==> src/rtl/unstep_buffer.sv <==
// unstep_buffer: per-lane delay lines that realign staggered accumulator lanes so all lanes emerge together.
// Optional lane-alignment monitor is built when UNSTEP_ALIGN_CHECK_EN is defined.
module unstep_buffer #(
  parameter int WORD_WIDTH        = 32,
  parameter int STEPS             = 4,
  parameter int ACCUMULATOR_DELAY = 4,
  parameter int TUSER_WIDTH       = 8
) (
  input  logic                   aclk,
  input  logic                   areset,
  input  logic                   aclken,
  input  logic                   is_1x1,
  input  logic                   s_valid [STEPS-1:0],
  input  logic                   s_last  [STEPS-1:0],
  input  logic [WORD_WIDTH-1:0]  s_data  [STEPS-1:0],
  input  logic [TUSER_WIDTH-1:0] s_user  [STEPS-1:0],
  output logic                   m_valid [STEPS-1:0],
  output logic                   m_last  [STEPS-1:0],
  output logic [WORD_WIDTH-1:0]  m_data  [STEPS-1:0],
  output logic [TUSER_WIDTH-1:0] m_user  [STEPS-1:0],
  output logic                   align_err
);

  localparam int A  = ACCUMULATOR_DELAY;
  localparam int BW = WORD_WIDTH + TUSER_WIDTH + 2;

  function automatic int skew(input int i);
    return (i == 0) ? 0 : i * (A - 2) + 1;
  endfunction

  localparam int DMAX = skew(STEPS - 1);
  localparam int CW   = $clog2(DMAX + 2);
  localparam logic [CW-1:0] FLUSH_LOAD = CW'(DMAX + 1);

  // Beat packing: {valid, last, data, user} travels as one word so a beat is never split.
  logic [BW-1:0] pre_beat [STEPS-1:0];

  generate
    for (genvar gi = 0; gi < STEPS; gi++) begin : g_lane
      localparam int DEPTH = DMAX - skew(gi);
      logic [BW-1:0] in_beat;
      logic [BW-1:0] delayed;

      assign in_beat = {s_valid[gi], s_last[gi], s_data[gi], s_user[gi]};

      if (DEPTH > 0) begin : g_pipe
        logic [BW-1:0] stage_reg [DEPTH];

        always_ff @(posedge aclk) begin
          if (areset) begin
            for (int s = 0; s < DEPTH; s++) stage_reg[s] <= '0;
          end else if (aclken) begin
            stage_reg[0] <= in_beat;
            for (int s = 1; s < DEPTH; s++) stage_reg[s] <= stage_reg[s-1];
          end
        end

        assign delayed = stage_reg[DEPTH-1];
      end else begin : g_bypass
        assign delayed = in_beat;
      end

      assign pre_beat[gi] = is_1x1 ? in_beat : delayed;
    end
  endgenerate

  logic          mode_reg;
  logic [CW-1:0] flush_cnt_reg;
  logic [CW-1:0] flush_cnt_next;
  logic          flushing;

  // Masking keys off the post-edge count so the qualifiers stay low exactly DMAX+1 cycles.
  always_comb begin
    flush_cnt_next = flush_cnt_reg;
    if (is_1x1 != mode_reg) flush_cnt_next = FLUSH_LOAD;
    else if (flush_cnt_reg != '0) flush_cnt_next = flush_cnt_reg - CW'(1);
  end

  assign flushing = (flush_cnt_next != '0);

  always_ff @(posedge aclk) begin
    if (areset) begin
      mode_reg      <= is_1x1;
      flush_cnt_reg <= '0;
      for (int i = 0; i < STEPS; i++) begin
        m_valid[i] <= 1'b0;
        m_last[i]  <= 1'b0;
        m_data[i]  <= '0;
        m_user[i]  <= '0;
      end
    end else if (aclken) begin
      mode_reg      <= is_1x1;
      flush_cnt_reg <= flush_cnt_next;
      for (int i = 0; i < STEPS; i++) begin
        m_valid[i] <= pre_beat[i][BW-1] & ~flushing;
        m_last[i]  <= pre_beat[i][BW-2] & ~flushing;
        m_data[i]  <= pre_beat[i][BW-3 -: WORD_WIDTH];
        m_user[i]  <= pre_beat[i][TUSER_WIDTH-1:0];
      end
    end
  end

`ifdef UNSTEP_ALIGN_CHECK_EN
  logic mismatch;
  logic align_err_reg;

  always_comb begin
    mismatch = 1'b0;
    for (int i = 1; i < STEPS; i++) begin
      if (pre_beat[i][BW-1 -: 2] != pre_beat[0][BW-1 -: 2]) mismatch = 1'b1;
    end
  end

  always_ff @(posedge aclk) begin
    if (areset) align_err_reg <= 1'b0;
    else if (aclken && !flushing && mismatch) align_err_reg <= 1'b1;
  end

  assign align_err = align_err_reg;
`else
  assign align_err = 1'b0;
`endif

endmodule
==> config.mk <==
export PLATFORM = asap7
export DESIGN_NAME = unstep_buffer
export DESIGN_NICKNAME = d
export VERILOG_FILES = /design/src/rtl/unstep_buffer.sv
export SDC_FILE = /design/constraint.sdc
export NUM_CORES = 1
export LEC_CHECK = 0
export BUFFER_PORTS_ARGS = -buffer_cell BUFx4_ASAP7_75t_R
export CAP_MARGIN = 5
export CORE_ASPECT_RATIO = 0.7
export CORE_MARGIN = 2
export CORE_UTILIZATION = 45
export CORNER = BC
export CTS_CLUSTER_SIZE = 20
export DETAILED_ROUTE_END_ITERATION = 12
export PLACE_DENSITY = 0.79
export SLEW_MARGIN = 20
export SYNTH_ARGS = -nofsm -noshare
export SYNTH_HDL_FRONTEND = slang
export SYNTH_SLANG_ARGS = --single-unit
==> constraint.sdc <==
# times in ps, capacitances in fF
create_clock -name aclk -period 140 [get_ports aclk]
set_input_delay 0 -clock aclk [delete_from_list [all_inputs] [get_ports aclk]]
set_output_delay 0 -clock aclk [all_outputs]
set_load 5 [all_outputs]
==> impl_metrics.yaml, run 1 <==
worst_setup_path:
  crit_type: "flip-flop to output port"
  crit_path_end_kind: "output port"
  required_ps: 140
  critPathArrivalTime_ps: 155
  crit_end: "m_data[126]"
  rr_worst_depth: 4
  r2r-end: "m_valid[2]$_SDFFE_PP0P_"
  reg2reg_from: "mode_reg$_DFFE_PP_"
  reg2reg_slack_ps: -6
  cp-startpoint: "m_data[126]$_SDFFE_PP0P_"
  crit_fanout: 2
  worstSetupStartpointType: "flip-flop"
worst_hold_path:
  hold_depth: 5
  min_path_type: "input pin to flip-flop"
outcome:
  violations: "setup timing"
  status: "finished, violations left"
synthesis:
  yosys-top-cells-count: "719 x DFFHQNx1, 714 x NAND2x1, 706 x OA211x2"
  yosysUniqueCellTypes: 28
  synth_most_common_cell: "DFFHQNx1"
  ys_warn_count: 1
  ys_seq_elements: 719
  synth_top_cell_by_area: "DFFHQNx1"
  yosysSeqAreaShare: 0.4967
  synth_ff_type: "DFFHQNx1"
  syn_nets: 3169
  async_reset_ff_frac: 0
  synth_top_area_frac: 0.4967
  syn-cell-area_um2: 422.1
  synthCells: 2997
  ys_top_cells_by_area: "DFFHQNx1 50%, OA211x2 20%, NAND2x1 15%, AOI211x1 5.0%, INVx1 4.4%"
  synth_area_per_cell_um2: 0.1408
cts:
  clk_pin_slew_ps: 15
  htree_num_levels: 2
  clock_tree.root_cell: "BUFx8"
  tritoncts: "done"
  clock_sinks: 719
  cts_buffer_depth: 3
  numCtsBuffers: 41
  clock_latency_ps: 77
die:
  die_height_um: 29.62
  dieArea_mm2: 0.001203
  core_area_um2: 926.5
  io_pins: 341
  rows: 94
  initial_utilization: 0.4556
  die_x_um: 40.61
drt:
  drc_errors: 0
  wl_per_cell_um: 2.370
  wl_m3_um: 5791
  drt-total-wl_um: 11060
  drt-pass1-iter-count: 4
  viasPerCell: 7.211
  dr_wl_m4_um: 1034
  routedLengthm2_um: 3771
  via_count: 33660
  ant_nets: 0
  drt_first_iter_violations: 1002
final_layout:
  largest_reg_flops: 546
  instances_no_fill: 4668
  antenna_cells: 0
  postLayoutCellArea_um2: 567.7
  area_delta_synth_final_pct: 34.49
  drive_above_1_share: 0.5483
  nets: 4602
global_routing:
  grt.overflow.total: 0
  grt_first_pass_wirelength_um: 15200
  first_global_vias: 29270
  grt_use_total: 0.09474
  grt_max_degree: 102
sta:
  setup_viol: 174
  finalCritPeriodShare: 1.109
  slew_headroom: 0.6518
  maxSlewViolCount: 0
  worst_pin_slew_ps: 111.4
  finalWorstSetupSlack_ps: -15.25
  fmax_mhz: 6441
  hold_viol: 0
  rsz0062_at_grt: "true"
  finalClockSkew_ps: 7.903
  min_period_ps: 155.2
run:
  max-cap-violations: 0
placed_design:
  numPlacedInstances: 3450
  dp_hpwl_um: 5500
  io_buffers: 339
  placed_area_um2: 458.4
  place.gp.congestion: 0.5526
pwr:
  p_leak_nw: 361.3
  max-vdd-ir-drop_mv: 14.88
  power_per_cell_area_mw_per_mm2: 30970
## through the flow
stage / total power [mW] / setup WS (ps) / setup TNS, ps / util / hold slack, ps
floorplan: 10.75 / -3.991 / -23.94 / - / 10.71
global placement: 11.37 / -6.687 / -149.1 / 0.4948 / 27.71
detailed placement: 11.39 / -9.857 / -252.0 / 0.4948 / 27.86
CTS: 17.25 / -14.21 / -1523 / 0.5884 / -30.52
global route: 17.92 / -22.03 / -2119 / 0.6127 / 2.454
finish: 17.58 / -15.25 / -753.4 / 0.6127 / 7.694
## how the worst min path moves through the flow
stage          slack [ps]   startpoint                                             end
2_1_floorplan          11    s_user[0]  g_lane[0].g_pipe.stage_reg[0][0]$_SDFFCE_PN0P_
3_3_place_gp           28  s_data[115]                        m_data[115]$_SDFFE_PP0P_
3_5_place_dp           28  s_data[103]                        m_data[103]$_SDFFE_PP0P_
4_1_cts               -31   s_valid[3]                         m_valid[3]$_SDFFE_PP0P_
5_1_grt                 2  s_data[107]                        m_data[107]$_SDFFE_PP0P_
6_report                8       is_1x1                         m_data[58]$_SDFFE_PP0P_
## cells in the final DEF (no fill, tap or decap), types with 3 or more instances in the layout
| master | netlist | final |
|---|---|---|
| AND4x1 | 4 | 4 |
| INVx1 | 426 | 425 |
| BUFx8 | 0 | 5 |
| NOR2x1 | 4 | 4 |
| BUFx16f | 0 | 36 |
| OR2x2 | 3 | 3 |
| NAND2x1 | 714 | 714 |
| OA211x2 | 706 | 706 |
| OA21x2 | 9 | 9 |
| BUFx4 | 0 | 169 |
| BUFx6f | 27 | 247 |
| AOI211x1 | 121 | 121 |
| DFFHQNx1 | 719 | 719 |
| OAI22x1 | 6 | 6 |
| BUFx2 | 174 | 974 |
| BUFx3 | 55 | 267 |
## cells by family (layout without fill, tap and decap cells)
| kind of cell | count (synthesis) | after routing | share of synthesized area |
|---|---|---|---|
| other | 1 | 1 | 0.0001036 |
| xor gates and xnor gates | 3 | 3 | 0.001140 |
| and+or+nand+nor | 731 | 731 | 0.1519 |
| DFF | 719 | 719 | 0.4967 |
| buffers and inverters | 697 | 2132 | 0.09952 |
| AOI/OAI and AO/OA | 846 | 846 | 0.2506 |
## timing repair
item,in CTS,in global routing
hold buffers,730,244
pin swaps,0,1
setup buffers,146,54
resized for setup,337,1
setup endpoints to repair,168,188
hold endpoints to repair,502,216
## layer usage
layer	vias to the layer above	global-route usage
M6	0	0
M1	12860	-
M3	2159	0.2035
M7	-	0
M2	18260	0.2083
M4	381	0.02672
M5	4	0.01984
## worst max-delay path, cell delays in order (launching register included)
cell and delay [ps]:
DFFHQNx1 43, INVx1 16, BUFx6f 17
## area by class of cell
type                       instances  area, um2
clock buffer                      42      12.50
clock inverter                     3     0.9040
fill                            3310      358.8
inverter                         428      18.95
multi-input combinational       1580      170.4
sequential                       719      209.7
tap                              236      6.882
tie                                1    0.04374
timing repair buffer            1659      148.3
## where the power goes
part / internal (mW) / switching, mW / leakage, nW
Combinational: 2.03 / 1.60 / 232
Clock: 2.57 / 2.72 / 13.1
Sequential: 8.31 / 0.346 / 116
Total: 12.9 / 4.66 / 361
Power figures use the tool's default switching activity.
==> run 2, diff against run 1 <==
PLACE_DENSITY = 0.76   (was 0.79)
clock period = 150 ps   (was 140 ps; I/O delays follow)
==> run 2 against run 1 <==
Effect of this change: final cell count fell by 1.6%; largest power group unchanged; routed wire length fell by 7.3%; die area did not move; the flow still finishes with violations (setup timing); sequential share of layout area rose by 0.46 points; setup slack improved by 14 ps; global-route usage fell by 0.51 points; sequential power fell by 6.8%; non-clock buffer count fell by 80.
==> impl_metrics.yaml, run 2 (same netlist as run 1, synthesis figures left out) <==
drt:
  drt-total-wl_um: 10260
  drt_first_iter_violations: 1075
  via_count: 32440
  drt-pass1-iter-count: 4
  drc_errors: 0
  viasPerCell: 7.063
  ant_nets: 0
  wl_per_cell_um: 2.233
final_layout:
  mostFrequentLayoutCell: "BUFx2"
  antenna_cells: 0
  instances_no_fill: 4593
  fin_util: 0.6052
  nets: 4523
  postLayoutCellArea_um2: 560.7
  area_delta_synth_final_pct: 32.84
  final_cell_mix: "929 x BUFx2, 719 x DFFHQNx1, 714 x NAND2x1, 706 x OA211x2, 420 x INVx1"
  drive_above_1_share: 0.5417
  largest_reg_flops: 546
global_routing:
  grt_max_degree: 71
  grt_first_pass_wirelength_um: 14550
  grt_busiest_layer: "M2"
  m4_usage: 0.02577
  grtUsagem3: 0.1845
  grt.overflow.total: 0
  globalRoutem2Util: 0.2032
  grt_use_total: 0.08969
  first_global_vias: 28510
sta:
  fmax_mhz: 6596
  rsz0062_at_grt: "true"
  setup_tns_ps: -1.940
  maxSlewViolCount: 0
  finalWorstSetupSlack_ps: -1.617
  min_period_ps: 151.6
  finalClockSkew_ps: 9.051
  setup_viol: 3
  hold_viol: 0
  slew_headroom: 0.4674
  finalCritPeriodShare: 1.011
  timing.hold.ws_ps: 4.017
  worst_pin_slew_ps: 170.4
die:
  io_pins: 341
  die_x_um: 40.61
  core_area_um2: 926.5
  die_height_um: 29.62
  dieArea_mm2: 0.001203
  initial_utilization: 0.4556
  rows: 94
outcome:
  violations: "setup timing"
  status: "finished, violations left"
cts:
  numCtsBuffers: 42
  clock_sinks: 719
  clk_pin_slew_ps: 13
  clock_latency_ps: 77
  htree_num_levels: 2
  clock_tree.root_cell: "BUFx8"
  tritoncts: "done"
  cts_buffer_depth: 3
worst_setup_path:
  cp_slowest_stage_delay_ps: 35
  crit_cells: 11
  critPathBufInv: 8
  rr_worst_depth: 5
  crit_fanout: 17
  worstSetupStartpointType: "input pin"
  crit_slowest_cell: "BUFx2"
  cpMostUsedCell: "BUFx2"
  critPathArrivalTime_ps: 216
  crit_type: "input pin to flip-flop"
  crit_chain: "BUFx2 -> BUFx2 -> BUFx5 -> BUFx2 -> BUFx3 -> NAND2x1 -> BUFx2 -> OA211x2 -> BUFx2 -> AOI211x1 -> BUFx2"
  required_ps: 215
  path_delay_family: "buffers and inverters"
  crit_path_end_kind: "flip-flop"
placed_design:
  placed_area_um2: 457.3
  io_buffers: 339
  pre_cts_ws_ps: -2.302
  numPlacedInstances: 3431
  place.gp.congestion: 0.5466
  dp_hpwl_um: 5411
worst_hold_path:
  hold_depth: 4
  min_path_type: "input pin to flip-flop"
pwr:
  total_power_mw: 16.39
  max-vdd-ir-drop_mv: 12.73
  power_per_cell_area_mw_per_mm2: 29220
  p_leak_nw: 354.2
run:
  max-cap-violations: 0
## run 2: final timing paths
kind / start / endpoint / slack, ps
worst max-delay path: is_1x1 / m_data[43]$_SDFFE_PP0P_ / -2
worst max register to register: mode_reg$_DFFE_PP_ / m_last[3]$_SDFFE_PP0P_ / 8
worst min register to register: g_lane[0].g_pipe.stage_reg[5][38]$_SDFFCE_PN0P_ / g_lane[0].g_pipe.stage_reg[6][38]$_SDFFCE_PP0P_ / 43
worst min-delay path: aclken / g_lane[0].g_pipe.stage_reg[1][4]$_SDFFCE_PN0P_ / 4
## run 2: repair_timing
item                                    4_1_cts  5_1_grt
resized for setup                           201       77
pin swaps                                     0        0
endpoints found under the setup margin      160      133
setup buffers                               141       45
hold buffers                                725      201
endpoints found under the hold margin       480      249
## run 2: worst min-delay path, cell delays in order
cell and delay (ps):
BUFx2 11, BUFx12 18, BUFx3 28, OA211x2 28
## run 2: metal layers
layer | vias to the layer above | wire length (um)
M7 | - | 11
M6 | 6 | 6
M5 | 8 | 435
M4 | 355 | 954
M3 | 1874 | 5202
M2 | 17500 | 3647
M1 | 12700 | -
## run 2: power breakdown
part / leakage (nW) / internal (mW) / switching, mW / total [mW]
Combinational: 225 / 1.84 / 1.44 / 3.27
Sequential: 116 / 7.76 / 0.318 / 8.07
Clock: 13.6 / 2.52 / 2.52 / 5.04
Total: 354 / 12.1 / 4.27 / 16.4
## run 2: layout make-up
type / instances / area (um2)
Fill cell: 3617 / 365.8
Inverter: 428 / 19.03
Multi-Input combinational cell: 1580 / 170.4
Timing Repair Buffer: 1579 / 140.8
Tap cell: 236 / 6.882
Clock buffer: 46 / 13.28
Clock inverter: 4 / 0.6415
Sequential cell: 719 / 209.7
Tie cell: 1 / 0.04374
==> run 3, diff against run 2 <==
CAP_MARGIN = 30   (was 5)
TNS_END_PERCENT = 1   (was not set)
==> run 3 against run 2 <==
Effect of this change: the flow still finishes with violations (setup timing); clock-buffer cell count stayed put; maximum frequency is 0.28% higher; final area is 2.1% lower; first-iteration DRC count is 5.8% higher; clock skew is 1.2 ps lower; critical endpoint is now m_user[26]; largest cell class unchanged.
==> impl_metrics.yaml, run 3 (same netlist as run 1, synthesis figures left out) <==
outcome:
  status: "finished, violations left"
  violations: "setup timing"
drt:
  dr_wl_m4_um: 880
  drt-pass1-iter-count: 5
  drc_errors: 0
  drt-total-wl_um: 9716
  ant_nets: 0
  viasPerCell: 7.056
  wl_per_cell_um: 2.187
  via_count: 31340
  wl_m3_um: 4790
  routedLengthm2_um: 3623
  drt_first_iter_violations: 1137
final_layout:
  fill_cells: 3725
  multi_input_comb_area_um2: 170.4
  antenna_cells: 0
  fin_util: 0.5924
  seqCellArea_um2: 209.7
  largest_reg_flops: 546
  nets: 4372
  drive_above_1_share: 0.5252
  final_cell_mix: "923 x BUFx2, 719 x DFFHQNx1, 714 x NAND2x1, 706 x OA211x2, 420 x INVx1"
  area_delta_synth_final_pct: 30.04
  mostFrequentLayoutCell: "BUFx2"
global_routing:
  grt.overflow.total: 0
  first_global_vias: 27780
  grt_first_pass_wirelength_um: 14150
  grt_use_total: 0.08720
  grt_max_degree: 71
sta:
  rsz0062_at_grt: "true"
  slew_headroom: 0.4868
  finalCritPeriodShare: 1.008
  setup_viol: 5
  worst_pin_slew_ps: 164.2
  finalClockSkew_ps: 7.892
  min_period_ps: 151.2
  fmax_mhz: 6614
  timing.hold.ws_ps: 3.378
  finalWorstSetupSlack_ps: -1.196
  setup_tns_ps: -3.742
  hold_viol: 0
  maxSlewViolCount: 0
worst_setup_path:
  r2r-end: "m_last[3]$_SDFFE_PP0P_"
  worstSetupStartpointType: "flip-flop"
  cp_slowest_stage_delay_ps: 42
  crit_chain: "INVx1 -> BUFx6f"
  crit_fanout: 2
  crit_slowest_cell: "DFFHQNx1"
  required_ps: 150
  rr_worst_depth: 5
  critPathBufInv: 2
  crit_path_end_kind: "output port"
  reg2reg_slack_ps: 9
  path_delay_family: "flip-flops"
  critPathArrivalTime_ps: 151
  reg2reg_from: "mode_reg$_DFFE_PP_"
  crit_type: "flip-flop to output port"
die:
  core_area_um2: 926.5
  die_x_um: 40.61
  rows: 94
  io_pins: 341
  initial_utilization: 0.4556
  dieArea_mm2: 0.001203
  die_height_um: 29.62
pwr:
  p_seq_frac: 0.498
  p_leak_nw: 341.1
  combPwrFrac: 0.192
  max-vdd-ir-drop_mv: 13.57
  clock_power_share: 0.310
  p_int_mw: 12.01
  switching_share: 0.2600
  total_power_mw: 16.23
  p_switching_mw: 4.220
  power_per_cell_area_mw_per_mm2: 29570
placed_design:
  place.gp.congestion: 0.5466
  io_buffers: 339
  dp_hpwl_um: 5411
  pre_cts_ws_ps: -2.302
worst_hold_path:
  min_path_type: "input pin to flip-flop"
  holdPathEnd: "g_lane[0].g_pipe.stage_reg[1][4]$_SDFFCE_PN0P_"
  hold_depth: 4
  min_from: "aclken"
cts:
  clk_pin_slew_ps: 14
  numCtsBuffers: 42
  htree_num_levels: 2
  clock_tree.root_cell: "BUFx8"
  cts_buffer_depth: 3
  tritoncts: "done"
  clock_sinks: 719
  clock_latency_ps: 76
run:
  max-cap-violations: 0
## run 3: power by group through the flow
stage	Combinational [mW]	Clock [mW]	Sequential, mW
6_report	3.11	5.04	8.08
5_1_grt	3.23	5.25	8.10
4_1_cts	2.91	5.06	8.09
3_5_place_dp	2.34	0	8.29
3_3_place_gp	2.32	0	8.29
2_1_floorplan	1.79	0	8.25
## run 3: repair_timing
action                                 in CTS  in global routing
setup endpoints to repair                 160                154
endpoints found under the hold margin     480                262
resized for setup                         273                 53
pin swaps                                   0                  0
setup buffers                              37                  4
hold buffers                              706                214
## run 3: worst max-delay path by stage
stage                                  from                       to  depth (start not counted)
floorplan                mode_reg$_DFFE_PP_  m_valid[1]$_SDFFE_PP0P_                          4
global placement                     aclken  m_data[92]$_SDFFE_PP0P_                          5
CTS                  m_data[1]$_SDFFE_PP0P_                m_data[1]                          2
finish              m_user[26]$_SDFFE_PP0P_               m_user[26]                          2
detailed placement                   aclken  m_data[92]$_SDFFE_PP0P_                          5
global route        m_user[26]$_SDFFE_PP0P_               m_user[26]                          2
## run 3: per-layer routing
metal / track usage / share of wire
M2: 0.2001 / 0.37
M3: 0.1759 / 0.49
M4: 0.02678 / 0.091
M5: 0.02189 / 0.043
M6: 0 / 0
M7: 0 / 0
## run 3: through the flow
step | cell area (um2) | instances
floorplan | 422.1 | 2997
finish | 548.9 | 4442
detailed placement | 457.3 | 3431
CTS | 531.5 | 4224
global placement | 457.3 | 3431
global route | 548.9 | 4442
## run 3: layout make-up
| class | count | share of cell area |
|---|---|---|
| clock buffer | 46 | 0.02420 |
| clock inverter | 4 | 0.001169 |
| inverter | 428 | 0.03467 |
| multi-input combinational | 1580 | 0.3104 |
| sequential | 719 | 0.3820 |
| tap | 236 | 0.01254 |
| tie | 1 | 0.00007969 |
| timing repair buffer | 1428 | 0.2350 |
## run 3: worst min-delay path: stages
cell and delay (ps):
BUFx2 11, BUFx12 18, BUFx3 28, OA211x2 28
